This design was run with a modified .lib file in place of the original IHP SG13G2 PDK's. Gate delays, capacitances and power were changed (see the excerpt below), so these are not the results of the original IHP SG13G2. The PDK's .lef, .gds and wire RC files are unchanged.

### config.mk
export PLATFORM = ihp-sg13g2
export DESIGN_NAME = pico_cpu_mc_flat
export DESIGN_NICKNAME = d
export VERILOG_FILES = /design/src/rtl/pico_cpu_mc_if.sv /design/src/rtl/pico_cpu_mc.sv /design/src/flat_wrapper.sv
export SDC_FILE = /design/constraint.sdc
export NUM_CORES = 1
export LEC_CHECK = 0
export ABC_AREA = 0
export BUFFER_PORTS_ARGS = -buffer_cell sg13g2_buf_2
export CELL_PAD_IN_SITES_DETAIL_PLACEMENT = 0
export CELL_PAD_IN_SITES_GLOBAL_PLACEMENT = 2
export CORE_ASPECT_RATIO = 1.2
export CORE_UTILIZATION = 41
export CTS_CLUSTER_DIAMETER = 80
export DETAILED_ROUTE_END_ITERATION = 10
export LIB_FILES = /design/modified/sg13g2_stdcell_typ_1p20V_25C.lib
export PLACE_DENSITY = 0.91
export RECOVER_POWER = 50
export SYNTH_ARGS = -nofsm -noshare
export SYNTH_HDL_FRONTEND = slang
export SYNTH_SLANG_ARGS = --single-unit
### constraint.sdc
create_clock -name clk -period 2.22 [get_ports clk]
set_input_delay 0.222 -clock clk [delete_from_list [all_inputs] [get_ports clk]]
set_output_delay 0.222 -clock clk [all_outputs]
set_load 0.05 [all_outputs]
### src/rtl/pico_cpu_mc_if.sv
// pico_cpu_mc_if: bus bundle for the picoMIPS gen-3 core.
// Carries instruction fetch, ready/valid input port, ready/valid output port and busy.
// The master modport is the core side; the slave modport is the memory/board side.
interface pico_cpu_mc_if #(
    parameter int N      = 8,
    parameter int P_SIZE = 5,
    parameter int I_SIZE = 16
);
    logic [P_SIZE-1:0] imem_addr;
    logic [I_SIZE-1:0] imem_data;
    logic [N-1:0]      in_data;
    logic              in_valid;
    logic              in_ready;
    logic [N-1:0]      out_data;
    logic              out_valid;
    logic              out_ready;
    logic              busy;

    modport master (
        output imem_addr,
        input  imem_data,
        input  in_data,
        input  in_valid,
        output in_ready,
        output out_data,
        output out_valid,
        input  out_ready,
        output busy
    );

    modport slave (
        input  imem_addr,
        output imem_data,
        output in_data,
        output in_valid,
        input  in_ready,
        input  out_data,
        input  out_valid,
        output out_ready,
        input  busy
    );
endinterface

### src/rtl/pico_cpu_mc.sv
// pico_cpu_mc: picoMIPS generation-3 multi-cycle CPU.
// Register file, zero flag, ready/valid I/O ports, external combinational instruction memory.
// Build macro PICO_HW_MUL_EN: when defined, MUL completes in one RUN cycle through a
// combinational multiplier; when undefined, MUL runs an N-cycle shift-add in the MUL state.
module pico_cpu_mc #(
    parameter int N      = 8,
    parameter int P_SIZE = 5,
    parameter int I_SIZE = 16,
    parameter int NREGS  = 8
) (
    input  logic          clk,
    input  logic          n_reset,
    pico_cpu_mc_if.master bus
);
    localparam logic [2:0] OP_NOP  = 3'd0;
    localparam logic [2:0] OP_ADD  = 3'd1;
    localparam logic [2:0] OP_ADDI = 3'd2;
    localparam logic [2:0] OP_MUL  = 3'd3;
    localparam logic [2:0] OP_IN   = 3'd4;
    localparam logic [2:0] OP_OUT  = 3'd5;
    localparam logic [2:0] OP_BZ   = 3'd6;

    typedef enum logic [1:0] {RUN, MUL, WAIT_IN, WAIT_OUT} state_t;

    state_t            state;
    state_t            state_nxt;
    logic [P_SIZE-1:0] pc;
    logic [P_SIZE-1:0] pc_nxt;
    logic [P_SIZE-1:0] pc_inc;
    logic [N-1:0]      regs [0:7];
    logic              z;
    logic [N-1:0]      out_data_r;
    logic              out_valid_r;

    // Instruction fields; imm and tgt overlap other fields by design of the encoding.
    logic [2:0]        op;
    logic [2:0]        rd;
    logic [2:0]        rs;
    logic [N-1:0]      imm;
    logic [P_SIZE-1:0] tgt;
    logic [N-1:0]      a_val;
    logic [N-1:0]      b_val;

    // Control produced by the next-state logic.
    logic              wr_en;
    logic [2:0]        wr_idx;
    logic [N-1:0]      wr_val;
    logic              z_we;
    logic              out_load;
    logic              mul_start;
    logic              in_ready;

`ifdef PICO_HW_MUL_EN
`else
    localparam int CW = $clog2(N);
    logic [N-1:0]      mul_a;
    logic [N-1:0]      mul_b;
    logic [N-1:0]      mul_acc;
    logic [CW-1:0]     mul_cnt;
    logic [2:0]        mul_rd;
    logic              mul_last;
    assign mul_last = (mul_cnt == CW'(N - 1));
`endif

    assign op     = bus.imem_data[15:13];
    assign rd     = bus.imem_data[12:10];
    assign rs     = bus.imem_data[9:7];
    assign imm    = N'(bus.imem_data[7:0]);
    assign tgt    = bus.imem_data[P_SIZE-1:0];
    assign pc_inc = pc + P_SIZE'(1);

    // R0 and indices beyond the implemented register count read as zero.
    assign a_val = (rd == 3'd0 || int'(rd) >= NREGS) ? '0 : regs[rd];
    assign b_val = (rs == 3'd0 || int'(rs) >= NREGS) ? '0 : regs[rs];

    assign bus.imem_addr = pc;
    assign bus.in_ready  = in_ready;
    assign bus.out_data  = out_data_r;
    assign bus.out_valid = out_valid_r;
    assign bus.busy      = (state != RUN);

    // State register
    always_ff @(posedge clk or negedge n_reset) begin
        if (!n_reset) state <= RUN;
        else          state <= state_nxt;
    end

    // Next-state, PC and write-back decisions for the current state and instruction
    always_comb begin
        state_nxt = state;
        pc_nxt    = pc;
        wr_en     = 1'b0;
        wr_idx    = rd;
        wr_val    = '0;
        z_we      = 1'b0;
        out_load  = 1'b0;
        mul_start = 1'b0;
        in_ready  = 1'b0;
        case (state)
            RUN: begin
                case (op)
                    OP_NOP: pc_nxt = pc_inc;
                    OP_ADD: begin
                        wr_en  = 1'b1;
                        wr_val = a_val + b_val;
                        z_we   = 1'b1;
                        pc_nxt = pc_inc;
                    end
                    OP_ADDI: begin
                        wr_en  = 1'b1;
                        wr_val = a_val + imm;
                        z_we   = 1'b1;
                        pc_nxt = pc_inc;
                    end
                    OP_MUL: begin
`ifdef PICO_HW_MUL_EN
                        wr_en  = 1'b1;
                        wr_val = a_val * b_val;
                        z_we   = 1'b1;
                        pc_nxt = pc_inc;
`else
                        mul_start = 1'b1;
                        state_nxt = MUL;
`endif
                    end
                    OP_IN: state_nxt = WAIT_IN;
                    OP_OUT: begin
                        // A pending value being taken this cycle frees the slot immediately.
                        if (!out_valid_r || bus.out_ready) begin
                            out_load = 1'b1;
                            pc_nxt   = pc_inc;
                        end else begin
                            state_nxt = WAIT_OUT;
                        end
                    end
                    OP_BZ:   pc_nxt = z ? tgt : pc_inc;
                    default: pc_nxt = tgt;
                endcase
            end
            MUL: begin
`ifdef PICO_HW_MUL_EN
                state_nxt = RUN;
`else
                if (mul_last) begin
                    wr_en     = 1'b1;
                    wr_idx    = mul_rd;
                    wr_val    = mul_acc + (mul_b[0] ? mul_a : '0);
                    z_we      = 1'b1;
                    pc_nxt    = pc_inc;
                    state_nxt = RUN;
                end
`endif
            end
            WAIT_IN: begin
                in_ready = 1'b1;
                if (bus.in_valid) begin
                    wr_en     = 1'b1;
                    wr_val    = bus.in_data;
                    pc_nxt    = pc_inc;
                    state_nxt = RUN;
                end
            end
            default: begin
                if (bus.out_ready) begin
                    out_load  = 1'b1;
                    pc_nxt    = pc_inc;
                    state_nxt = RUN;
                end
            end
        endcase
    end

    // Architectural state: PC, register file, zero flag and output port
    always_ff @(posedge clk or negedge n_reset) begin
        if (!n_reset) begin
            pc          <= '0;
            z           <= 1'b0;
            out_data_r  <= '0;
            out_valid_r <= 1'b0;
            for (int i = 0; i < 8; i++) regs[i] <= '0;
        end else begin
            pc <= pc_nxt;
            if (wr_en && wr_idx != 3'd0 && int'(wr_idx) < NREGS) regs[wr_idx] <= wr_val;
            if (z_we) z <= (wr_val == '0);
            if (out_load) begin
                out_data_r  <= b_val;
                out_valid_r <= 1'b1;
            end else if (out_valid_r && bus.out_ready) begin
                out_valid_r <= 1'b0;
            end
        end
    end

`ifdef PICO_HW_MUL_EN
`else
    // Shift-add multiplier: one multiplier bit per MUL cycle, low N bits kept
    always_ff @(posedge clk or negedge n_reset) begin
        if (!n_reset) begin
            mul_a   <= '0;
            mul_b   <= '0;
            mul_acc <= '0;
            mul_cnt <= '0;
            mul_rd  <= '0;
        end else if (mul_start) begin
            mul_a   <= a_val;
            mul_b   <= b_val;
            mul_acc <= '0;
            mul_cnt <= '0;
            mul_rd  <= rd;
        end else if (state == MUL) begin
            if (mul_b[0]) mul_acc <= mul_acc + mul_a;
            mul_a   <= mul_a << 1;
            mul_b   <= mul_b >> 1;
            mul_cnt <= mul_cnt + CW'(1);
        end
    end
`endif
endmodule

### src/flat_wrapper.sv
// flat-port wrapper written by rule: the top's interface ports become plain ports
module pico_cpu_mc_flat 
#(
    parameter int N      = 8,
    parameter int P_SIZE = 5,
    parameter int I_SIZE = 16,
    parameter int NREGS  = 8
)
  (clk, n_reset, bus_imem_addr, bus_imem_data, bus_in_data, bus_in_valid, bus_in_ready, bus_out_data, bus_out_valid, bus_out_ready, bus_busy);
  pico_cpu_mc_if #(.N(N), .P_SIZE(P_SIZE), .I_SIZE(I_SIZE)) bus_i ();
  input  logic clk;
  input  logic n_reset;
  output wire logic [$bits(bus_i.imem_addr)-1:0] bus_imem_addr;
  input wire logic [$bits(bus_i.imem_data)-1:0] bus_imem_data;
  input wire logic [$bits(bus_i.in_data)-1:0] bus_in_data;
  input wire logic [$bits(bus_i.in_valid)-1:0] bus_in_valid;
  output wire logic [$bits(bus_i.in_ready)-1:0] bus_in_ready;
  output wire logic [$bits(bus_i.out_data)-1:0] bus_out_data;
  output wire logic [$bits(bus_i.out_valid)-1:0] bus_out_valid;
  input wire logic [$bits(bus_i.out_ready)-1:0] bus_out_ready;
  output wire logic [$bits(bus_i.busy)-1:0] bus_busy;
  assign bus_imem_addr = bus_i.imem_addr;
  assign bus_i.imem_data = bus_imem_data;
  assign bus_i.in_data = bus_in_data;
  assign bus_i.in_valid = bus_in_valid;
  assign bus_in_ready = bus_i.in_ready;
  assign bus_out_data = bus_i.out_data;
  assign bus_out_valid = bus_i.out_valid;
  assign bus_i.out_ready = bus_out_ready;
  assign bus_busy = bus_i.busy;
  pico_cpu_mc #(.N(N), .P_SIZE(P_SIZE), .I_SIZE(I_SIZE), .NREGS(NREGS)) u_core (.clk(clk), .n_reset(n_reset), .bus(bus_i));
endmodule
### ihp-sg13g2_excerpts/config.mk
# From ihp-sg13g2/config.mk (excerpt)
# The design's config.mk overrides what is set with ?=.
export DONT_USE_CELLS += \
sg13g2_lgcp_1 \
sg13g2_sighold \
sg13g2_slgcp_1 \
sg13g2_dfrbp_2
export CORE_MARGIN ?= 17.5
export PLACE_DENSITY ?= 0.65
export MIN_ROUTING_LAYER    ?= Metal2
export MAX_ROUTING_LAYER    ?= Metal5
### ihp-sg13g2_excerpts/tech.lef
# From ihp-sg13g2/lef/sg13g2_tech.lef (excerpt)
LAYER Metal2
  TYPE ROUTING ;
  DIRECTION VERTICAL ;
  PITCH 0.48 ;
  WIDTH 0.20 ;
END Metal2
LAYER Metal3
  TYPE ROUTING ;
  DIRECTION HORIZONTAL ;
  PITCH 0.42 ;
  WIDTH 0.20 ;
END Metal3
LAYER Metal4
  TYPE ROUTING ;
  DIRECTION VERTICAL ;
  PITCH 0.48 ;
  WIDTH 0.20 ;
END Metal4
LAYER Metal5
  TYPE ROUTING ;
  DIRECTION HORIZONTAL ;
  PITCH 0.42 ;
  WIDTH 0.20 ;
END Metal5
# From ihp-sg13g2/lef/sg13g2_stdcell.lef (excerpt)
SITE CoreSite
  CLASS CORE ;
  SIZE 0.48 BY 3.78 ;
END CoreSite
### ihp-sg13g2_excerpts/setRC.tcl
# From ihp-sg13g2/setRC.tcl (excerpt)
# Resistance in kohm and capacitance in pF, per um of wire. Final timing uses extracted values instead.
set_layer_rc -layer Metal2 -resistance 2.53519E-03 -capacitance 1.69121E-04
set_layer_rc -layer Metal3 -resistance 1.54329E-03 -capacitance 1.82832E-04
set_layer_rc -layer Metal4 -resistance 6.31424E-04 -capacitance 1.66454E-04
set_layer_rc -layer Metal5 -resistance 6.84051E-04 -capacitance 8.57431E-05
set_wire_rc -signal -resistance 2.07259E-03 -capacitance 1.73072E-04
set_wire_rc -clock -resistance 2.48603E-03 -capacitance 1.44812E-04
### ihp-sg13g2_excerpts/modified/cells.lib
/* modified .lib: these are not the original PDK's values */
/* An excerpt, not the whole library; the values are the modified ones that the flow read. It holds,
   for a selection of cell families, the type with the most total area after synthesis (run 1). Some
   cells of the worst setup path after synthesis (run 1) are included. Delay tables are given for
   some arcs of that path, cut to the rows and columns near its slews and loads. Of an arc's
   conditions, only those that set its delay on the path are kept. Further tables are examples, with
   their first few index points only. Other cells, attributes and tables are omitted. */
/* /design/modified/sg13g2_stdcell_typ_1p20V_25C.lib (modified) */
library (sg13g2_stdcell_typ_1p20V_25C) {
  delay_model : table_lookup;
  capacitive_load_unit (1,pf);
  leakage_power_unit : "1pW";
  time_unit : "1ns";
  voltage_unit : "1V";
  nom_voltage : 1.2;
  power_lut_template (POWER_7x7ds1) {
    variable_1 : input_transition_time;
    variable_2 : total_output_net_capacitance;
  }
  lu_table_template (TIMING_DELAY_7x7ds1) {
    variable_1 : input_net_transition;
    variable_2 : total_output_net_capacitance;
  }
  power_lut_template (passive_POWER_7x1ds1) {
    variable_1 : input_transition_time;
  }
  cell (sg13g2_a21oi_1) {
    area : 9.072;
    cell_leakage_power : 149.965;
    pin (Y) {
      direction : "output";
      function : "!((A1*A2)+B1)";
      max_capacitance : 0.3;
    }
    pin (A1) {
      direction : "input";
      capacitance : 0.00220016;
    }
    pin (A2) {
      direction : "input";
      capacitance : 0.00222613;
    }
    pin (B1) {
      direction : "input";
      capacitance : 0.00210115;
    }
  }
  cell (sg13g2_a221oi_1) {
    area : 14.5152;
    pin (Y) {
      direction : "output";
      function : "!((A1*A2)+(B1*B2)+C1)";
      max_capacitance : 0.3;
      timing () {
        related_pin : "A2";
        timing_sense : negative_unate;
        timing_type : combinational;
        when : "(A1 * B1 * !B2 * !C1)";
        cell_rise (TIMING_DELAY_7x7ds1) {
          index_1 ("0.0186, 0.0966");
          index_2 ("0.001, 0.0234");
          values ( \
            "0.144718, 0.3883", \
            "0.181643, 0.42676" \
          );
        }
      }
    }
    pin (A1) {
      direction : "input";
      capacitance : 0.00216558;
    }
    pin (A2) {
      direction : "input";
      capacitance : 0.0021918;
    }
    pin (B1) {
      direction : "input";
      capacitance : 0.00213491;
    }
    pin (B2) {
      direction : "input";
      capacitance : 0.00220503;
    }
    pin (C1) {
      direction : "input";
      capacitance : 0.00208481;
    }
  }
  cell (sg13g2_and2_1) {
    area : 9.072;
    cell_leakage_power : 169.26;
    pin (X) {
      direction : "output";
      function : "(A*B)";
      max_capacitance : 0.3;
    }
    pin (A) {
      direction : "input";
      capacitance : 0.00195777;
    }
    pin (B) {
      direction : "input";
      capacitance : 0.00195281;
    }
  }
  cell (sg13g2_and4_1) {
    area : 14.5152;
    pin (X) {
      direction : "output";
      function : "(A*B*C*D)";
      max_capacitance : 0.3;
      timing () {
        related_pin : "B";
        timing_sense : positive_unate;
        timing_type : combinational;
        cell_rise (TIMING_DELAY_7x7ds1) {
          index_1 ("0.0966, 0.174");
          index_2 ("0.001, 0.0234");
          values ( \
            "0.166469, 0.254978", \
            "0.191394, 0.281451" \
          );
        }
      }
    }
    pin (A) {
      direction : "input";
      capacitance : 0.00182472;
    }
    pin (B) {
      direction : "input";
      capacitance : 0.00192176;
    }
    pin (C) {
      direction : "input";
      capacitance : 0.00191822;
    }
    pin (D) {
      direction : "input";
      capacitance : 0.00192435;
    }
  }
  cell (sg13g2_buf_1) {
    area : 7.2576;
    cell_leakage_power : 103.698;
    pin (X) {
      direction : "output";
      function : "A";
      max_capacitance : 0.3;
    }
    pin (A) {
      direction : "input";
      capacitance : 0.00201442;
    }
  }
  cell (sg13g2_buf_4) {
    area : 14.5152;
    pin (X) {
      direction : "output";
      function : "A";
      max_capacitance : 1.2;
      timing () {
        related_pin : "A";
        timing_sense : positive_unate;
        timing_type : combinational;
        cell_rise (TIMING_DELAY_7x7ds1) {
          index_1 ("0.0186, 0.0966");
          index_2 ("0.001, 0.0936");
          values ( \
            "0.0736972, 0.152331", \
            "0.117064, 0.196928" \
          );
        }
      }
    }
    pin (A) {
      direction : "input";
      capacitance : 0.00329491;
    }
  }
  cell (sg13g2_dfrbpq_1) {
    area : 48.9888;
    cell_leakage_power : 556.462;
    pin (Q) {
      direction : "output";
      function : "IQ";
      max_capacitance : 0.3;
      timing () {
        related_pin : "CLK";
        timing_sense : non_unate;
        timing_type : rising_edge;
        cell_rise (TIMING_DELAY_7x7ds1) {
          index_1 ("0.0186, 0.0966, 0.174");
          index_2 ("0.001, 0.0234");
          values ( \
            "0.128176, 0.181676", \
            "0.158984, 0.212956", \
            "0.180033, 0.233905" \
          );
        }
      }
    }
    pin (CLK) {
      direction : "input";
      capacitance : 0.00252041;
      internal_power () {
        rise_power (passive_POWER_7x1ds1) {
          index_1 ("0.0186, 0.0966, 0.174");
          values ( \
            "0.0124829, 0.0120464, 0.0120762" \
          );
        }
      }
    }
    pin (D) {
      direction : "input";
      capacitance : 0.00129185;
    }
    pin (RESET_B) {
      direction : "input";
      capacitance : 0.00462886;
    }
    ff (IQ,IQN) {
      clear : "RESET_B'";
      clocked_on : "CLK";
      next_state : "D";
    }
  }
  cell (sg13g2_inv_1) {
    area : 5.4432;
    cell_leakage_power : 71.8236;
    pin (Y) {
      direction : "output";
      function : "!(A)";
      max_capacitance : 0.3;
      timing () {
        related_pin : "A";
        timing_sense : negative_unate;
        timing_type : combinational;
        cell_rise (TIMING_DELAY_7x7ds1) {
          index_1 ("0.0186, 0.0966, 0.174");
          index_2 ("0.001, 0.0234");
          values ( \
            "0.0271454, 0.112064", \
            "0.0525801, 0.16814", \
            "0.0652863, 0.21256" \
          );
        }
      }
    }
    pin (A) {
      direction : "input";
      capacitance : 0.00189252;
    }
  }
  cell (sg13g2_mux2_1) {
    area : 18.144;
    cell_leakage_power : 364.582;
    pin (X) {
      direction : "output";
      function : "(!S*A0)+(S*A1)";
      max_capacitance : 0.3;
      internal_power () {
        related_pin : "S";
        rise_power (POWER_7x7ds1) {
          index_1 ("0.0186, 0.0966, 0.174");
          index_2 ("0.001, 0.0234");
          values ( \
            "0.00907677, 0.00945737", \
            "0.00898543, 0.00934673", \
            "0.00895423, 0.00924473" \
          );
        }
      }
    }
    pin (A0) {
      direction : "input";
      capacitance : 0.00189077;
    }
    pin (A1) {
      direction : "input";
      capacitance : 0.00196153;
    }
    pin (S) {
      direction : "input";
      capacitance : 0.00343421;
    }
  }
  cell (sg13g2_mux4_1) {
    area : 38.1024;
    pin (X) {
      direction : "output";
      function : "(A0*(!S0*!S1))+(A1*(S0*!S1))+(A2*(!S0*S1))+(A3*(S0*S1))";
      max_capacitance : 0.3;
      timing () {
        related_pin : "A0";
        timing_sense : positive_unate;
        timing_type : combinational;
        cell_fall (TIMING_DELAY_7x7ds1) {
          index_1 ("0.0186, 0.0966");
          index_2 ("0.001, 0.0234");
          values ( \
            "0.155304, 0.23202", \
            "0.186238, 0.263329" \
          );
        }
      }
    }
    pin (A0) {
      direction : "input";
      capacitance : 0.00189203;
    }
    pin (A1) {
      direction : "input";
      capacitance : 0.00187662;
    }
    pin (A2) {
      direction : "input";
      capacitance : 0.00189111;
    }
    pin (A3) {
      direction : "input";
      capacitance : 0.00193311;
    }
    pin (S0) {
      direction : "input";
      capacitance : 0.00560917;
    }
    pin (S1) {
      direction : "input";
      capacitance : 0.00341227;
    }
  }
  cell (sg13g2_nand2_1) {
    area : 7.2576;
    cell_leakage_power : 79.6207;
    pin (Y) {
      direction : "output";
      function : "!(A*B)";
      max_capacitance : 0.3;
    }
    pin (A) {
      direction : "input";
      capacitance : 0.00259734;
    }
    pin (B) {
      direction : "input";
      capacitance : 0.00268031;
    }
  }
  cell (sg13g2_nand4_1) {
    area : 10.8864;
    pin (Y) {
      direction : "output";
      function : "!(A*B*C*D)";
      max_capacitance : 0.3;
      timing () {
        related_pin : "A";
        timing_sense : negative_unate;
        timing_type : combinational;
        cell_fall (TIMING_DELAY_7x7ds1) {
          index_1 ("0.0186, 0.0966");
          index_2 ("0.001, 0.0234");
          values ( \
            "0.0702849, 0.290538", \
            "0.102439, 0.331486" \
          );
        }
      }
    }
    pin (A) {
      direction : "input";
      capacitance : 0.00258393;
    }
    pin (B) {
      direction : "input";
      capacitance : 0.00270931;
    }
    pin (C) {
      direction : "input";
      capacitance : 0.00272616;
    }
    pin (D) {
      direction : "input";
      capacitance : 0.00269941;
    }
  }
  cell (sg13g2_nor2_1) {
    area : 7.2576;
    cell_leakage_power : 108.63;
    pin (Y) {
      direction : "output";
      function : "!(A+B)";
      max_capacitance : 0.3;
    }
    pin (A) {
      direction : "input";
      capacitance : 0.00215888;
    }
    pin (B) {
      direction : "input";
      capacitance : 0.00207253;
    }
  }
  cell (sg13g2_nor2b_1) {
    area : 9.072;
    pin (Y) {
      direction : "output";
      function : "!(A+!B_N)";
      max_capacitance : 0.3;
      timing () {
        related_pin : "B_N";
        timing_sense : positive_unate;
        timing_type : combinational;
        cell_rise (TIMING_DELAY_7x7ds1) {
          index_1 ("0.0186, 0.0966");
          index_2 ("0.001, 0.0234, 0.039");
          values ( \
            "0.0639826, 0.180847, 0.260765", \
            "0.0938318, 0.210917, 0.29108" \
          );
        }
      }
    }
    pin (A) {
      direction : "input";
      capacitance : 0.00207567;
    }
    pin (B_N) {
      direction : "input";
      capacitance : 0.00160881;
    }
  }
  cell (sg13g2_o21ai_1) {
    area : 9.072;
    cell_leakage_power : 165.898;
    pin (Y) {
      direction : "output";
      function : "!((A1+A2)*B1)";
      max_capacitance : 0.3;
      timing () {
        related_pin : "A2";
        timing_sense : negative_unate;
        timing_type : combinational;
        cell_rise (TIMING_DELAY_7x7ds1) {
          index_1 ("0.0186, 0.0966");
          index_2 ("0.001, 0.0234");
          values ( \
            "0.0789531, 0.292091", \
            "0.118661, 0.340189" \
          );
        }
      }
      internal_power () {
        related_pin : "B1";
        rise_power (POWER_7x7ds1) {
          index_1 ("0.0186, 0.0966, 0.174");
          index_2 ("0.001, 0.0234");
          values ( \
            "0.0022785, 0.00296946", \
            "0.00207216, 0.00265191", \
            "0.00227165, 0.00245729" \
          );
        }
      }
    }
    pin (A1) {
      direction : "input";
      capacitance : 0.0030344;
    }
    pin (A2) {
      direction : "input";
      capacitance : 0.00300654;
    }
    pin (B1) {
      direction : "input";
      capacitance : 0.00288867;
    }
  }
  cell (sg13g2_or2_1) {
    area : 9.072;
    pin (X) {
      direction : "output";
      function : "(A+B)";
      max_capacitance : 0.3;
      timing () {
        related_pin : "A";
        timing_sense : positive_unate;
        timing_type : combinational;
        cell_rise (TIMING_DELAY_7x7ds1) {
          index_1 ("0.0186, 0.0966");
          index_2 ("0.001, 0.0234");
          values ( \
            "0.0800407, 0.173724", \
            "0.132813, 0.22724" \
          );
        }
      }
    }
    pin (A) {
      direction : "input";
      capacitance : 0.00209844;
    }
    pin (B) {
      direction : "input";
      capacitance : 0.00195255;
    }
  }
  cell (sg13g2_or3_1) {
    area : 12.7008;
    cell_leakage_power : 236.531;
    pin (X) {
      direction : "output";
      function : "(A+B+C)";
      max_capacitance : 0.3;
    }
    pin (A) {
      direction : "input";
      capacitance : 0.0022051;
    }
    pin (B) {
      direction : "input";
      capacitance : 0.00214849;
    }
    pin (C) {
      direction : "input";
      capacitance : 0.00204262;
    }
  }
  cell (sg13g2_xnor2_1) {
    area : 14.5152;
    cell_leakage_power : 317.47;
    pin (Y) {
      direction : "output";
      function : "!(A^B)";
      max_capacitance : 0.3;
      timing () {
        related_pin : "A";
        timing_sense : non_unate;
        timing_type : combinational;
        cell_rise (TIMING_DELAY_7x7ds1) {
          index_1 ("0.0186, 0.0966");
          index_2 ("0.001, 0.0234");
          values ( \
            "0.0451488, 0.154724", \
            "0.0680084, 0.181424" \
          );
        }
      }
    }
    pin (A) {
      direction : "input";
      capacitance : 0.00573423;
    }
    pin (B) {
      direction : "input";
      capacitance : 0.00519008;
    }
  }
}
Results with the modified .lib:
The excerpt's cells in the synthesized netlist (run 1)
{"lib_cell": "dfrbpq_1", "count": 103, "area_um2": 5045.8}
{"lib_cell": "mux2_1", "count": 103, "area_um2": 1868.8}
{"lib_cell": "o21ai_1", "count": 62, "area_um2": 562.5}
{"lib_cell": "nand2_1", "count": 73, "area_um2": 529.8}
{"lib_cell": "nor2_1", "count": 63, "area_um2": 457.2}
{"lib_cell": "buf_1", "count": 53, "area_um2": 384.7}
{"lib_cell": "a21oi_1", "count": 35, "area_um2": 317.5}
{"lib_cell": "a221oi_1", "count": 18, "area_um2": 261.3}
{"lib_cell": "mux4_1", "count": 6, "area_um2": 228.6}
{"lib_cell": "and2_1", "count": 24, "area_um2": 217.7}
{"lib_cell": "xnor2_1", "count": 10, "area_um2": 145.2}
{"lib_cell": "or3_1", "count": 8, "area_um2": 101.6}
{"lib_cell": "inv_1", "count": 18, "area_um2": 98.0}
{"lib_cell": "nand4_1", "count": 8, "area_um2": 87.1}
{"lib_cell": "nor2b_1", "count": 9, "area_um2": 81.6}
{"lib_cell": "or2_1", "count": 8, "area_um2": 72.6}
{"lib_cell": "buf_4", "count": 3, "area_um2": 43.5}
{"lib_cell": "and4_1", "count": 2, "area_um2": 29.0}
{"lib_cell": "other types (15)", "count": 137, "area_um2": 1508.8}
{"lib_cell": "all cells", "count": 743, "area_um2": 12041.4}

Cell delays on the worst setup path before layout (run 1)
OpenSTA, ideal clock, no wires.
{"block": "synth_launch", "kind": "input-to-reg", "port_arrival_ns": 0.2220}
{"lib_cell": "buf_4", "arc": "A to X", "edge_in_out": "rise to rise", "input_slew_ns": 0.0000, "output_load_pF": 0.0164, "cell_delay_ns": 0.0764}
{"lib_cell": "buf_1", "arc": "A to X", "edge_in_out": "rise to rise", "input_slew_ns": 0.0344, "output_load_pF": 0.0301, "cell_delay_ns": 0.1466}
{"lib_cell": "mux2_1", "arc": "S to X", "edge_in_out": "rise to fall", "input_slew_ns": 0.1361, "output_load_pF": 0.0019, "cell_delay_ns": 0.1798}
{"lib_cell": "mux4_1", "arc": "A0 to X", "edge_in_out": "fall to fall", "input_slew_ns": 0.0312, "output_load_pF": 0.0070, "cell_delay_ns": 0.1810}
{"lib_cell": "a21oi_1", "arc": "B1 to Y", "edge_in_out": "fall to rise", "input_slew_ns": 0.0511, "output_load_pF": 0.0045, "cell_delay_ns": 0.0936}
{"lib_cell": "nor2b_1", "arc": "B_N to Y", "edge_in_out": "rise to rise", "input_slew_ns": 0.0841, "output_load_pF": 0.0052, "cell_delay_ns": 0.1110}
{"lib_cell": "or2_1", "arc": "A to X", "edge_in_out": "rise to rise", "input_slew_ns": 0.0590, "output_load_pF": 0.0056, "cell_delay_ns": 0.1267}
{"lib_cell": "mux2_1", "arc": "S to X", "edge_in_out": "rise to fall", "input_slew_ns": 0.0513, "output_load_pF": 0.0022, "cell_delay_ns": 0.1514}
{"lib_cell": "a221oi_1", "arc": "A2 to Y", "edge_in_out": "fall to rise", "input_slew_ns": 0.0321, "output_load_pF": 0.0020, "cell_delay_ns": 0.1614}
{"lib_cell": "and4_1", "arc": "B to X", "edge_in_out": "rise to rise", "input_slew_ns": 0.1159, "output_load_pF": 0.0034, "cell_delay_ns": 0.1824}
{"lib_cell": "buf_4", "arc": "A to X", "edge_in_out": "rise to rise", "input_slew_ns": 0.0441, "output_load_pF": 0.0208, "cell_delay_ns": 0.1047}
{"lib_cell": "nand4_1", "arc": "A to Y", "edge_in_out": "rise to fall", "input_slew_ns": 0.0404, "output_load_pF": 0.0028, "cell_delay_ns": 0.0975}
{"lib_cell": "o21ai_1", "arc": "A2 to Y", "edge_in_out": "fall to rise", "input_slew_ns": 0.0908, "output_load_pF": 0.0013, "cell_delay_ns": 0.1185}
{"block": "synth_path_end", "t_arrival_ns": 1.9532, "t_required_ns": 2.1085, "setup_slack_ns": 0.1553}

Results with the modified .lib:
==> flow_summary.rst, run 1 <==
.. list-table::
   :header-rows: 1

   * - Metric
     - Value
   * - Area of all placed cells without fillers
     - 13,530 um^2
   * - Number of warnings issued by yosys
     - 1
   * - Area of the mapped netlist
     - 12,040 um^2
   * - Number of max-fanout violations in the final report
     - 1
   * - Cell Chain, Critical Path
     - buf_2 > buf_4 > mux2_1 > a221oi_1 > or4_1 > a21o_1 > a21oi_1 > o21ai_1 > nand4_1 > nor4_1 > nand4_1 > o21ai_1
   * - Die Y
     - 222.7 um
   * - Multiplexer fraction of the synthesized cell area
     - 17.42%
   * - Post-layout minimum cycle time
     - 2073 ps
   * - Footprint of the multi-input gates
     - 6312 um^2
   * - Total count of max-transition violations in the final report
     - 0
   * - Detailed-route DRC error count
     - 0
   * - Static leakage
     - 1833 nW
   * - Summed negative setup slack over all endpoints
     - 0 ps
   * - Count of state elements after synthesis
     - 103
   * - Number of antenna violations at the first check in global routing
     - 0
   * - Worst Setup Start Kind
     - input port
   * - Synth cell count leaders
     - dfrbpq_1 (103), mux2_1 (103), nand2_1 (73)
   * - Status
     - finished with violations
   * - Quantity of I/O buffers inserted on ports
     - 43
   * - CP max stage cell
     - or4_1
   * - Via count of the first global-routing pass
     - 5,966
   * - TritonRoute pass-1 iters
     - 5
   * - Clock insertion delay at the later pin of the skew report
     - 310 ps
   * - Final Hold Fails
     - 0
   * - Area used by sequential logic in the layout
     - 5046 um^2
   * - Reg2Reg Capture Point
     - u_core.z
   * - Gate Count Post-Synth
     - 743
   * - Area share of xor/xnor cells in the synthesized design
     - 1.808%
   * - Largest cells by area after synthesis
     - dfrbpq_1 (42%), mux2_1 (16%), o21ai_1 (4.7%)
   * - End point of the worst hold path
     - u_core.bus.imem_addr[0]
   * - Power density cells
     - 705.5 nW/um^2
   * - TritonCTS clock tree
     - done
   * - Gp weighted congestion
     - 0.5012
   * - Combinational family with the most area after synthesis
     - simple AND/OR/NAND/NOR gates
   * - Root buffer selected by CTS
     - buf_8
   * - Transition time at the pin with the least slew margin
     - 369.4 ps
   * - Fin nets
     - 872
   * - Fraction of the yosys area taken by sequential cells
     - 41.90%
   * - Crit path required time
     - 2420 ps
   * - Routed Antenna Nets
     - 0
   * - Number of setup violations in the final report
     - 0
   * - Antenna Cells
     - 0
   * - Aggregate routed wire length
     - 25.90 mm
   * - Vias
     - 5,741
   * - Top fanout value on the critical path
     - 8
   * - Wire length of the first global-routing pass
     - 40.32 mm
   * - Worst path max stage delay
     - 240 ps
   * - Largest net degree at the start of global routing
     - 17
   * - Peak ir drop on the vdd network
     - 7.538 mV
   * - Max_cap viols
     - 0
   * - Post-Route Utilization
     - 46.81%
   * - Via count normalized by instance count
     - 6.746
   * - Clk_skew
     - 16.98 ps
   * - Critical Path End Type
     - flip-flop
   * - CTS Buf Count
     - 17
   * - Violated checks
     - fanout limit
   * - Deepest clock path buffer count
     - 2
   * - Routed WL per cell
     - 30.43 um
   * - Per-instance average area after synthesis
     - 16.21 um^2
   * - Fin crit share
     - 93.36%
   * - Relative slew slack
     - 85.27%
   * - Growth of design area from synthesis to finish
     - 12.33%
   * - Worst endpoint data arrival time
     - 2270 ps
   * - Post-detailed-placement cell area
     - 12,680 um^2
   * - Core region area
     - 28,890 um^2
   * - All-layer global routing usage
     - 8.313%
   * - CTS Hold Buffers Added
     - 0
   * - F_max
     - 482.5 MHz
   * - Ratio of cells with drive above 1 in the final layout
     - 9.283%
   * - Clock tree sinks
     - 103
   * - Worst reg-to-reg path cell count
     - 12
   * - Half-perimeter wire length after placement
     - 21.11 mm
   * - Well tap count
     - 0
   * - Share of synthesized cell area in and, or, nand and nor gates
     - 20.00%
   * - Flop-to-flop setup slack
     - 200 ps
   * - Cell taking the most area after synthesis
     - dfrbpq_1
   * - Launch instance of the worst register-to-register path
     - u_core.mul_acc[2]
   * - I/O pin cnt
     - 44
   * - Effective utilization at floorplan
     - 41.68%
   * - Initial DRC count
     - 369
   * - Count of H-tree levels built during CTS
     - 4
   * - Primary FF master, synth
     - dfrbpq_1
   * - Congestion Overflow GR
     - 0
   * - Worst hold start
     - bus_imem_data[0]
   * - Startpoint-to-endpoint class of the critical path
     - input port to flip-flop
   * - Compound-Gate Fraction of Synth Area
     - 13.19%
   * - Clock transition at the registers of the reported paths
     - 30 ps
   * - Chip width
     - 191.4 um
   * - Fraction of synthesized cell area taken by the top area cell type
     - 41.90%
   * - Number of cells on the worst hold path
     - 3
   * - Mapped Nets
     - 771
   * - Unique cell type count in the Yosys netlist
     - 33
   * - Fill count
     - 1,706
   * - Core Rows
     - 49
   * - Worst min path class
     - input port to flip-flop
   * - Total Die Area
     - 42,640 um^2
cells by family after synthesis:
kind of cell              after synthesis
muxes                                 109
and+or+nand+nor                       278
buffers and inverters                  85
AOI/OAI and AO/OA                     153
DFF                                   103
xor gates and xnor gates               15
metrics by stage:
stage                     hold slack, ps  std cells  worst slack [ps]  power, mW
after floorplan                    237.1        743             155.3      6.388
final                              150.6        851             147.4      9.543
after global routing               158.8        851            -44.75      9.943
after detailed placement           257.8        820            -149.2      7.168
after CTS                          122.7        846             107.1      9.580
after global placement             250.7        820            -96.49      7.076
worst max-delay path by stage:
stage               cells past startpoint         startpoint               to
finish                                 12   bus_imem_data[9]         u_core.z
global route                           11    u_core.regs[48]         u_core.z
CTS                                    11  u_core.mul_acc[2]  u_core.regs[15]
detailed placement                     12   bus_imem_data[9]         u_core.z
global placement                       12   bus_imem_data[9]         u_core.z
floorplan                              13  bus_imem_data[12]         u_core.z
timing repair:
item                                    CTS  global route
gates resized for setup                   0             0
endpoints found under the setup margin    0            14
setup buffers                             0             5
metal layers:
metal,vias to the layer above,track usage [%],routed length (um)
Metal2,2676,21.70,14280
Metal1,2915,-,-
Metal4,3,0.4006,1043
Metal3,147,12.26,10560
Metal5,-,0,13
worst max-delay path, delay by kind of cell:
kind                   cells  cell delay (ps)
buffers and inverters      2              290
multiplexers               1              170
AO/OA/AOI/OAI              5              740
AND/OR/NAND/NOR            4              830
layout by cell type (no fill, tap or decap), types with 4 or more instances in the layout:
| cell | synthesis | routed |
|---|---|---|
| nor2_1 | 63 | 63 |
| nand4_1 | 8 | 8 |
| nand2b_1 | 20 | 20 |
| nand3_1 | 22 | 22 |
| a21o_1 | 15 | 15 |
| and2_1 | 24 | 24 |
| buf_1 | 53 | 101 |
| nor3_1 | 21 | 21 |
| nor4_1 | 4 | 4 |
| nor2b_1 | 9 | 9 |
| or4_1 | 5 | 5 |
| xor2_1 | 5 | 5 |
| buf_16 | 0 | 16 |
| dfrbpq_1 | 103 | 103 |
| or3_1 | 8 | 8 |
| buf_2 | 7 | 49 |
| a22oi_1 | 21 | 21 |
| o21ai_1 | 62 | 62 |
| a221oi_1 | 18 | 18 |
| mux2_1 | 103 | 103 |
| inv_1 | 18 | 18 |
| xnor2_1 | 10 | 10 |
| nand2_1 | 73 | 73 |
| a21oi_1 | 35 | 35 |
| nand3b_1 | 7 | 7 |
| mux4_1 | 6 | 6 |
| buf_8 | 4 | 4 |
| buf_4 | 3 | 5 |
| or2_1 | 8 | 8 |
area by class of cell:
type                            instances  share of cell area (%)
Clock buffer                           26                   6.144
Inverter                               18                  0.7243
Multi-Input combinational cell        555                   46.67
Sequential cell                       103                   37.30
Timing Repair Buffer                  149                   9.162
report_power, final:
part / internal [mW] / switching (mW)
logic: 1.48 / 1.22
clock network: 1.87 / 0.521
registers: 4.07 / 0.384
total: 7.42 / 2.12
sequential cells by signal (all words and copies together), names as in the netlist:
| signal | count |
|---|---|
| u_core.regs | 56 |
| u_core.mul_a | 8 |
| u_core.state | 2 |
| u_core.mul_rd | 3 |
| u_core.bus.out_valid | 1 |
| u_core.mul_cnt | 3 |
| u_core.mul_acc | 8 |
| u_core.bus.out_data | 8 |
| u_core.z | 1 |
| u_core.mul_b | 8 |
| u_core.bus.imem_addr | 5 |
Power figures use the tool's default switching activity.
==> inputs of run 2 (changes only) <==
--- a/config.mk
+++ b/config.mk
@@ -5,12 +5,12 @@
 export SDC_FILE = /design/constraint.sdc
 export NUM_CORES = 1
 export LEC_CHECK = 0
-export ABC_AREA = 0
+export ABC_AREA = 1
 export BUFFER_PORTS_ARGS = -buffer_cell sg13g2_buf_2
 export CELL_PAD_IN_SITES_DETAIL_PLACEMENT = 0
 export CELL_PAD_IN_SITES_GLOBAL_PLACEMENT = 2
 export CORE_ASPECT_RATIO = 1.2
-export CORE_UTILIZATION = 41
+export CORE_UTILIZATION = 39
 export CTS_CLUSTER_DIAMETER = 80
 export DETAILED_ROUTE_END_ITERATION = 10
 export LIB_FILES = /design/modified/sg13g2_stdcell_typ_1p20V_25C.lib
Results with the modified .lib:
==> flow_summary.rst, run 2 <==
.. list-table::
   :header-rows: 1

   * - Metric
     - Value
   * - Top fanout value on the critical path
     - 8 (unchanged)
   * - Fraction of synthesized cell area taken by the top area cell type
     - 43.07% (was 41.90%)
   * - Worst reg-to-reg path cell count
     - 13 (was 12)
   * - Ratio of cells with drive above 1 in the final layout
     - 13.84% (was 9.283%)
   * - Static leakage
     - 1905 nW (was 1833 nW)
   * - Fraction of the yosys area taken by sequential cells
     - 43.07% (was 41.90%)
   * - Via count of the first global-routing pass
     - 5,846 (was 5,966)
   * - Critical Path End Type
     - flip-flop (unchanged)
   * - Relative slew slack
     - 85.76% (was 85.27%)
   * - CTS Hold Buffers Added
     - 0 (unchanged)
   * - CP max stage cell
     - nor3_1 (was or4_1)
   * - Area of all placed cells without fillers
     - 12,900 um^2 (was 13,530 um^2)
   * - Clock insertion delay at the later pin of the skew report
     - 300 ps (was 310 ps)
   * - Worst Setup Start Kind
     - flip-flop (was input port)
   * - Most frequently used cell type in the post-synthesis netlist
     - nor2_1
   * - Deepest clock path buffer count
     - 2 (unchanged)
   * - Power after layout
     - 9.813 mW (was 9.543 mW)
   * - Detailed-route DRC error count
     - 0 (unchanged)
   * - Effective utilization at floorplan
     - 40.06% (was 41.68%)
   * - Routed Antenna Nets
     - 0 (unchanged)
   * - Commonest non-fill, non-tap cells in the layout
     - nor2_1 (225), a21oi_1 (122), dfrbpq_1 (103), inv_1 (87), buf_1 (82) (was mux2_1 (103), dfrbpq_1 (103), buf_1 (101), nand2_1 (73), nor2_1 (63))
   * - Half-perimeter wire length after placement
     - 20.10 mm (was 21.11 mm)
   * - Startpoint-to-endpoint class of the critical path
     - flip-flop to flip-flop (was input port to flip-flop)
   * - Total count of max-transition violations in the final report
     - 0 (unchanged)
   * - Synth cell count leaders
     - nor2_1 (225), a21oi_1 (122), dfrbpq_1 (103) (was dfrbpq_1 (103), mux2_1 (103), nand2_1 (73))
   * - Summed negative setup slack over all endpoints
     - 0 ps (unchanged)
   * - Critical path depth
     - 13 (was 12)
   * - Placed Instances
     - 913 (was 820)
   * - Max_cap viols
     - 0 (unchanged)
   * - Post-detailed-placement cell area
     - 12,090 um^2 (was 12,680 um^2)
   * - Cell Chain, Critical Path
     - inv_1 > nor2_1 > inv_2 > nor3_1 > buf_4 > nor2_1 > a21oi_1 > nor2b_1 > nand2_1 > inv_2 > buf_1 > nor2_1 > a21oi_1 (was buf_2 > buf_4 > mux2_1 > a221oi_1 > or4_1 > a21o_1 > a21oi_1 > o21ai_1 > nand4_1 > nor4_1 > nand4_1 > o21ai_1)
   * - F_max
     - 533.6 MHz (was 482.5 MHz)
   * - Core region area
     - 29,250 um^2 (was 28,890 um^2)
   * - Chip width
     - 193.2 um (was 191.4 um)
   * - All-layer global routing usage
     - 7.803% (was 8.313%)
   * - Cell taking the most area after synthesis
     - dfrbpq_1 (unchanged)
   * - Total routed wire length on the Metal2 layer
     - 13.61 mm (was 14.28 mm)
   * - Growth of design area from synthesis to finish
     - 10.07% (was 12.33%)
   * - Via count normalized by instance count
     - 6.118 (was 6.746)
   * - Core Rows
     - 49 (unchanged)
   * - Vias
     - 5,745 (was 5,741)
   * - CTS Buf Count
     - 17 (unchanged)
   * - Status
     - finished with violations (unchanged)
   * - Metal3 wire len
     - 10.84 mm (was 10.56 mm)
   * - Hold slack final
     - 134.2 ps (was 150.6 ps)
   * - Most frequent standard cell in the layout excluding fill and tap cells
     - nor2_1
   * - Wire length on Metal4
     - 618 um (was 1.043 mm)
   * - Cell type with the highest occurrence count on the critical path
     - nor2_1
   * - Unique cell type count in the Yosys netlist
     - 33 (unchanged)
   * - Total Die Area
     - 43,450 um^2 (was 42,640 um^2)
   * - TritonCTS clock tree
     - done (unchanged)
   * - Final Hold Fails
     - 0 (unchanged)
   * - Routed WL per cell
     - 26.69 um (was 30.43 um)
   * - Number of cells on the worst hold path
     - 3 (unchanged)
   * - Total of cells resized after clock tree synthesis
     - 0 (unchanged)
   * - Peak ir drop on the vdd network
     - 4.843 mV (was 7.538 mV)
   * - Largest net degree at the start of global routing
     - 17 (unchanged)
   * - Final instance count without filler cells
     - 939 (was 851)
   * - Mapped Nets
     - 867 (was 771)
   * - Worst path bufs/invs
     - 5 (was 2)
   * - Cell family with most CP delay
     - buffers and inverters (was simple AND/OR/NAND/NOR gates)
   * - Root buffer selected by CTS
     - buf_8 (unchanged)
   * - Gp weighted congestion
     - 0.4548 (was 0.5012)
   * - Unrepaired setup endpoints after global routing
     - false
   * - Clk_skew
     - 11.92 ps (was 16.98 ps)
   * - Power density cells
     - 760.9 nW/um^2 (was 705.5 nW/um^2)
   * - Well tap count
     - 0 (unchanged)
   * - Gate Count Post-Synth
     - 839 (was 743)
   * - Aggregate routed wire length
     - 25.06 mm (was 25.90 mm)
   * - Quantity of I/O buffers inserted on ports
     - 43 (unchanged)
   * - I/O pin cnt
     - 44 (unchanged)
   * - Number of warnings issued by yosys
     - 1 (unchanged)
   * - Clock tree sinks
     - 103 (unchanged)
   * - Violated checks
     - fanout limit (unchanged)
   * - Flop-to-flop setup slack
     - 350 ps (was 200 ps)
   * - Fill count
     - 1,872 (was 1,706)
   * - Transition time at the pin with the least slew margin
     - 357.0 ps (was 369.4 ps)
   * - Postcts setup bufs
     - 0 (unchanged)
   * - Per-instance average area after synthesis
     - 13.97 um^2 (was 16.21 um^2)
   * - Crit path required time
     - 2410 ps (was 2420 ps)
   * - Worst endpoint data arrival time
     - 2060 ps (was 2270 ps)
   * - Initial DRC count
     - 273 (was 369)
   * - Wire length of the first global-routing pass
     - 39.07 mm (was 40.32 mm)
   * - Primary FF master, synth
     - dfrbpq_1 (unchanged)
   * - Fin crit share
     - 84.42% (was 93.36%)
   * - Post-layout minimum cycle time
     - 1874 ps (was 2073 ps)
   * - Die Y
     - 224.9 um (was 222.7 um)
   * - Congestion Overflow GR
     - 0 (unchanged)
   * - Number of flip-flops under the largest register name
     - 56 (unchanged)
   * - Largest register by flop count
     - u_core.regs (unchanged)
   * - Fin nets
     - 960 (was 872)
   * - Number of max-fanout violations in the final report
     - 1 (unchanged)
   * - Worst min path class
     - input port to flip-flop (unchanged)
   * - Antenna Cells
     - 0 (unchanged)
   * - Area of the mapped netlist
     - 11,720 um^2 (was 12,040 um^2)
   * - Largest cells by area after synthesis
     - dfrbpq_1 (43%), nor2_1 (14%), a21oi_1 (9.4%) (was dfrbpq_1 (42%), mux2_1 (16%), o21ai_1 (4.7%))
   * - Count of state elements after synthesis
     - 103 (unchanged)
   * - Number of setup violations in the final report
     - 0 (unchanged)
   * - Worst path max stage delay
     - 300 ps (was 240 ps)
   * - Count of H-tree levels built during CTS
     - 4 (unchanged)
   * - Clock transition at the registers of the reported paths
     - 30 ps (about the same)
   * - Number of antenna violations at the first check in global routing
     - 0 (unchanged)
   * - TritonRoute pass-1 iters
     - 5 (unchanged)
[run 2: cell count changes in the layout (fill, tap and decap cells not counted), sizes merged, moves of 45 or more]
cell   before  now
nor3       21   66
a21oi      37  130
nor2       63  240
inv        18  107
mux2      103    7
nand2      73   21
o21ai      62   10
[run 2: logic make-up after synthesis]
logic type | after synthesis | share of synthesized area, %
and+or+nand+nor | 374 | 26.60
AOI/OAI and AO/OA | 185 | 16.00
buffers and inverters | 149 | 10.64
DFF | 103 | 43.07
xor gates and xnor gates | 21 | 2.602
muxes | 7 | 1.084
[run 2: worst paths after layout]
kind | start | end
max | u_core.state[0] | u_core.regs[21]
min | bus_imem_data[0] | u_core.bus.imem_addr[0]
max reg2reg | u_core.state[0] | u_core.regs[21]
min in group asynchronous | n_reset | u_core.regs[6]
min reg2reg | u_core.mul_rd[2] | u_core.mul_rd[2]
max in group asynchronous | n_reset | u_core.mul_a[5]
[run 2: where the power goes]
part	internal [mW]	switching (mW)	total, mW
Sequential	4.21	0.357	4.57
Clock	1.87	0.530	2.40
Combinational	1.52	1.33	2.84
[run 2: area by class of cell]
| cell class | count | area [um^2] | area share [%] |
|---|---|---|---|
| Multi-Input combinational cell | 587 | 5425 | 42.07 |
| Inverter | 107 | 685.8 | 5.318 |
| Sequential cell | 103 | 5046 | 39.12 |
| Clock buffer | 26 | 831.0 | 6.443 |
| Timing Repair Buffer | 116 | 909.0 | 7.048 |
[run 2: metrics by stage]
stage                     worst slack [ps]  utilization, %
final                                345.9           44.09
after global routing                 83.17           44.09
after CTS                            338.9           44.19
after detailed placement             162.4           41.35
after global placement               153.4           41.35
after floorplan                      624.0               -
[run 2: per-layer routing]
layer / part of all wire [%] / GRT usage [%]
Metal2: 54 / 19.44
Metal3: 43 / 12.25
Metal4: 2.5 / 0.1386
Metal5: 0 / 0
[run 2: tightest hold or removal path, stage by stage]
cell and delay (ps):
buf_2 70, nand2_1 50, a22oi_1 70
==> inputs of run 3 (changes only) <==
--- a/config.mk
+++ b/config.mk
@@ -5,12 +5,12 @@
 export SDC_FILE = /design/constraint.sdc
 export NUM_CORES = 1
 export LEC_CHECK = 0
-export ABC_AREA = 1
+export ABC_AREA = 0
 export BUFFER_PORTS_ARGS = -buffer_cell sg13g2_buf_2
 export CELL_PAD_IN_SITES_DETAIL_PLACEMENT = 0
 export CELL_PAD_IN_SITES_GLOBAL_PLACEMENT = 2
 export CORE_ASPECT_RATIO = 1.2
-export CORE_UTILIZATION = 39
+export CORE_UTILIZATION = 41
 export CTS_CLUSTER_DIAMETER = 80
 export DETAILED_ROUTE_END_ITERATION = 10
 export LIB_FILES = /design/modified/sg13g2_stdcell_typ_1p20V_25C.lib
==> constraint.sdc (replaced) <==
create_clock -name clk -period 1.8 [get_ports clk]
set_input_delay 0.18 -clock clk [delete_from_list [all_inputs] [get_ports clk]]
set_output_delay 0.18 -clock clk [all_outputs]
set_load 0.05 [all_outputs]
Results with the modified .lib:
==> flow_summary.rst, run 3 (synthesis gave the netlist of run 1 again) <==
.. list-table::
   :header-rows: 1

   * - Metric
     - Value
   * - Status
     - finished with violations (unchanged)
   * - Violated checks
     - fanout limit, setup timing (was fanout limit)
   * - Clock tree sinks
     - 103 (unchanged)
   * - Power density cells
     - 831.7 nW/um^2 (was 760.9 nW/um^2)
   * - Core Rows
     - 49 (unchanged)
   * - Root buffer selected by CTS
     - buf_8 (unchanged)
   * - Commonest non-fill, non-tap cells in the layout
     - buf_1 (208), mux2_1 (103), dfrbpq_1 (102), buf_2 (79), nand2_1 (68) (was nor2_1 (225), a21oi_1 (122), dfrbpq_1 (103), inv_1 (87), buf_1 (82))
   * - Final instance count without filler cells
     - 999 (was 939)
   * - Footprint of the multi-input gates
     - 6439 um^2 (was 5425 um^2)
   * - Final Hold Fails
     - 0 (unchanged)
   * - Minimum setup slack in the final design
     - -231.5 ps (was 345.9 ps)
   * - Largest net degree at the start of global routing
     - 17 (unchanged)
   * - Fin nets
     - 1,020 (was 960)
   * - Core region area
     - 28,890 um^2 (was 29,250 um^2)
   * - Effective utilization at floorplan
     - 41.68% (was 40.06%)
   * - Relative slew slack
     - 85.75% (was 85.76%)
   * - F_max
     - 492.2 MHz (was 533.6 MHz)
   * - Max_cap viols
     - 0 (unchanged)
   * - Gp weighted congestion
     - 0.4820 (was 0.4548)
   * - Total count of max-transition violations in the final report
     - 0 (unchanged)
   * - Via count normalized by instance count
     - 6.579 (was 6.118)
   * - Relative contribution of combinational cells to total power
     - 32.5% (was 29.0%)
   * - Number of antenna violations at the first check in global routing
     - 0 (unchanged)
   * - Clock insertion delay at the later pin of the skew report
     - 300 ps (about the same)
   * - Net switching component of the power
     - 2.798 mW (was 2.212 mW)
   * - Wire length of the first global-routing pass
     - 44.49 mm (was 39.07 mm)
   * - Sequential fraction of design power
     - 43.7% (was 46.5%)
   * - Peak ir drop on the vdd network
     - 22.97 mV (was 4.843 mV)
   * - Growth of design area from synthesis to finish
     - 24.18% (was 10.07%)
   * - Placed Instances
     - 944 (was 913)
   * - Clk_skew
     - 5.335 ps (was 11.92 ps)
   * - Count of H-tree levels built during CTS
     - 4 (unchanged)
   * - Antenna Cells
     - 0 (unchanged)
   * - Most frequent standard cell in the layout excluding fill and tap cells
     - buf_1 (was nor2_1)
   * - Static leakage
     - 1670 nW (was 1905 nW)
   * - Ratio of cells with drive above 1 in the final layout
     - 14.61% (was 13.84%)
   * - Flop-to-flop setup slack
     - -230 ps (was 350 ps)
   * - Aggregate routed wire length
     - 28.71 mm (was 25.06 mm)
   * - Post-Route Utilization
     - 51.76% (was 44.09%)
   * - Hold slack final
     - 93.28 ps (was 134.2 ps)
   * - Congestion Overflow GR
     - 0 (unchanged)
   * - Die Y
     - 222.7 um (was 224.9 um)
   * - Total Die Area
     - 42,640 um^2 (was 43,450 um^2)
   * - Initial DRC count
     - 411 (was 273)
   * - Clock transition at the registers of the reported paths
     - 30 ps (about the same)
   * - All-layer global routing usage
     - 9.248% (was 7.803%)
   * - Half-perimeter wire length after placement
     - 22.58 mm (was 20.10 mm)
   * - Clock power share
     - 23.8% (was 24.5%)
   * - Area used by sequential logic in the layout
     - 5048 um^2 (was 5046 um^2)
   * - Largest register by flop count
     - u_core.regs (unchanged)
   * - Worst Setup Start Kind
     - flip-flop (unchanged)
   * - Top fanout value on the critical path
     - 3 (was 8)
   * - Chip width
     - 191.4 um (was 193.2 um)
   * - Deepest clock path buffer count
     - 2 (unchanged)
   * - Vias
     - 6,572 (was 5,745)
   * - CTS Hold Buffers Added
     - 0 (unchanged)
   * - I/O pin cnt
     - 44 (unchanged)
   * - Post-layout minimum cycle time
     - 2032 ps (was 1874 ps)
   * - Well tap count
     - 0 (unchanged)
   * - Transition time at the pin with the least slew margin
     - 357.2 ps (was 357.0 ps)
   * - Post-place setup slack
     - -423.8 ps (was 162.4 ps)
   * - Number of flip-flops under the largest register name
     - 56 (unchanged)
   * - Switching fraction of total power
     - 22.50% (was 22.55%)
   * - Internal Dissipation
     - 9.638 mW (was 7.598 mW)
   * - Critical Path End Type
     - flip-flop (unchanged)
   * - Worst endpoint data arrival time
     - 2220 ps (was 2060 ps)
   * - CTS Buf Count
     - 17 (unchanged)
   * - Fin crit share
     - 112.9% (was 84.42%)
   * - Via count of the first global-routing pass
     - 6,391 (was 5,846)
   * - Routed WL per cell
     - 28.74 um (was 26.69 um)
   * - Detailed-route DRC error count
     - 0 (unchanged)
   * - Routed Antenna Nets
     - 0 (unchanged)
   * - Fill count
     - 1,652 (was 1,872)
   * - Worst min path class
     - input port to flip-flop (unchanged)
   * - Quantity of I/O buffers inserted on ports
     - 43 (unchanged)
   * - TritonCTS clock tree
     - done (unchanged)
   * - Crit path required time
     - 1990 ps (was 2410 ps)
   * - Number of setup violations in the final report
     - 43 (was 0)
   * - Startpoint-to-endpoint class of the critical path
     - flip-flop to flip-flop (unchanged)
   * - Unrepaired setup endpoints after global routing
     - true (was false)
   * - TritonRoute pass-1 iters
     - 4 (was 5)
   * - Number of max-fanout violations in the final report
     - 1 (unchanged)
   * - Summed negative setup slack over all endpoints
     - -5727 ps (was 0 ps)
## run 3: changes by cell type in the layout (fill, tap and decap cells not counted), sizes merged, moves of 11 or more
cell	delta
nand2	+52
o21ai	+52
nor2b	-27
nand3	+20
nand2b	+17
mux2	+96
nor3	-45
a21oi	-93
a21o	+11
buf	+181
and2	+22
nor2	-177
inv	-89
## run 3: worst paths after layout
kind                                         startpoint                       to  depth (start not counted)
min in group asynchronous                       n_reset          u_core.regs[28]                          1
worst min-delay path                   bus_imem_data[0]  u_core.bus.imem_addr[0]                          3
worst min register to register  u_core.bus.imem_addr[1]  u_core.bus.imem_addr[1]                          2
max in group asynchronous                       n_reset          u_core.regs[30]                          3
worst max-delay path                    u_core.regs[48]                 u_core.z                         13
worst max register to register          u_core.regs[48]                 u_core.z                         13
## run 3: layer usage
| layer | global-route usage, % | routed length, um |
|---|---|---|
| Metal5 | 0 | 0 |
| Metal4 | 0.2741 | 1601 |
| Metal3 | 12.65 | 11100 |
| Metal2 | 25.57 | 16010 |
## run 3: worst max-delay path, cell delays in order, from the launching register on
cell      delay [ps]
dfrbpq_1         150
mux2_1           100
a221oi_1          80
buf_2            110
or4_2            310
buf_1            110
a21o_1           160
a21oi_2          100
o21ai_1          180
a21o_1           170
nand3_1           80
buf_1            100
nand4_1          130
o21ai_1          140
## run 3: stage by stage
step           total power, mW  instance area (um^2)
2_1_floorplan            7.917                 12130
3_3_place_gp             9.111                 13760
3_5_place_dp             9.278                 13760
4_1_cts                  12.34                 14820
5_1_grt                  12.97                 14950
6_report                 12.44                 14950
## run 3: cell type report
class	instances	share of cell area (%)
Inverter	18	0.6552
Multi-Input combinational cell	555	43.06
Sequential cell	103	33.75
Timing Repair Buffer	297	16.97
Clock buffer	26	5.557
## run 3: what timing repair did
item | 4_1_cts | 5_1_grt
pin swaps | 22 | 30
endpoints found under the setup margin | 33 | 60
resized for setup | 16 | 23
setup buffers | 25 | 16
endpoints found under the hold margin | 0 | 0
## run 3: power groups by stage
| stage | combinational (mW) | clock [mW] | sequential (mW) |
|---|---|---|---|
| final | 4.04 | 2.96 | 5.43 |
| after global routing | 4.37 | 3.09 | 5.51 |
| after CTS | 3.93 | 2.99 | 5.42 |
| after detailed placement | 3.83 | 0 | 5.45 |
| after global placement | 3.71 | 0 | 5.40 |
| after floorplan | 2.43 | 0 | 5.49 |
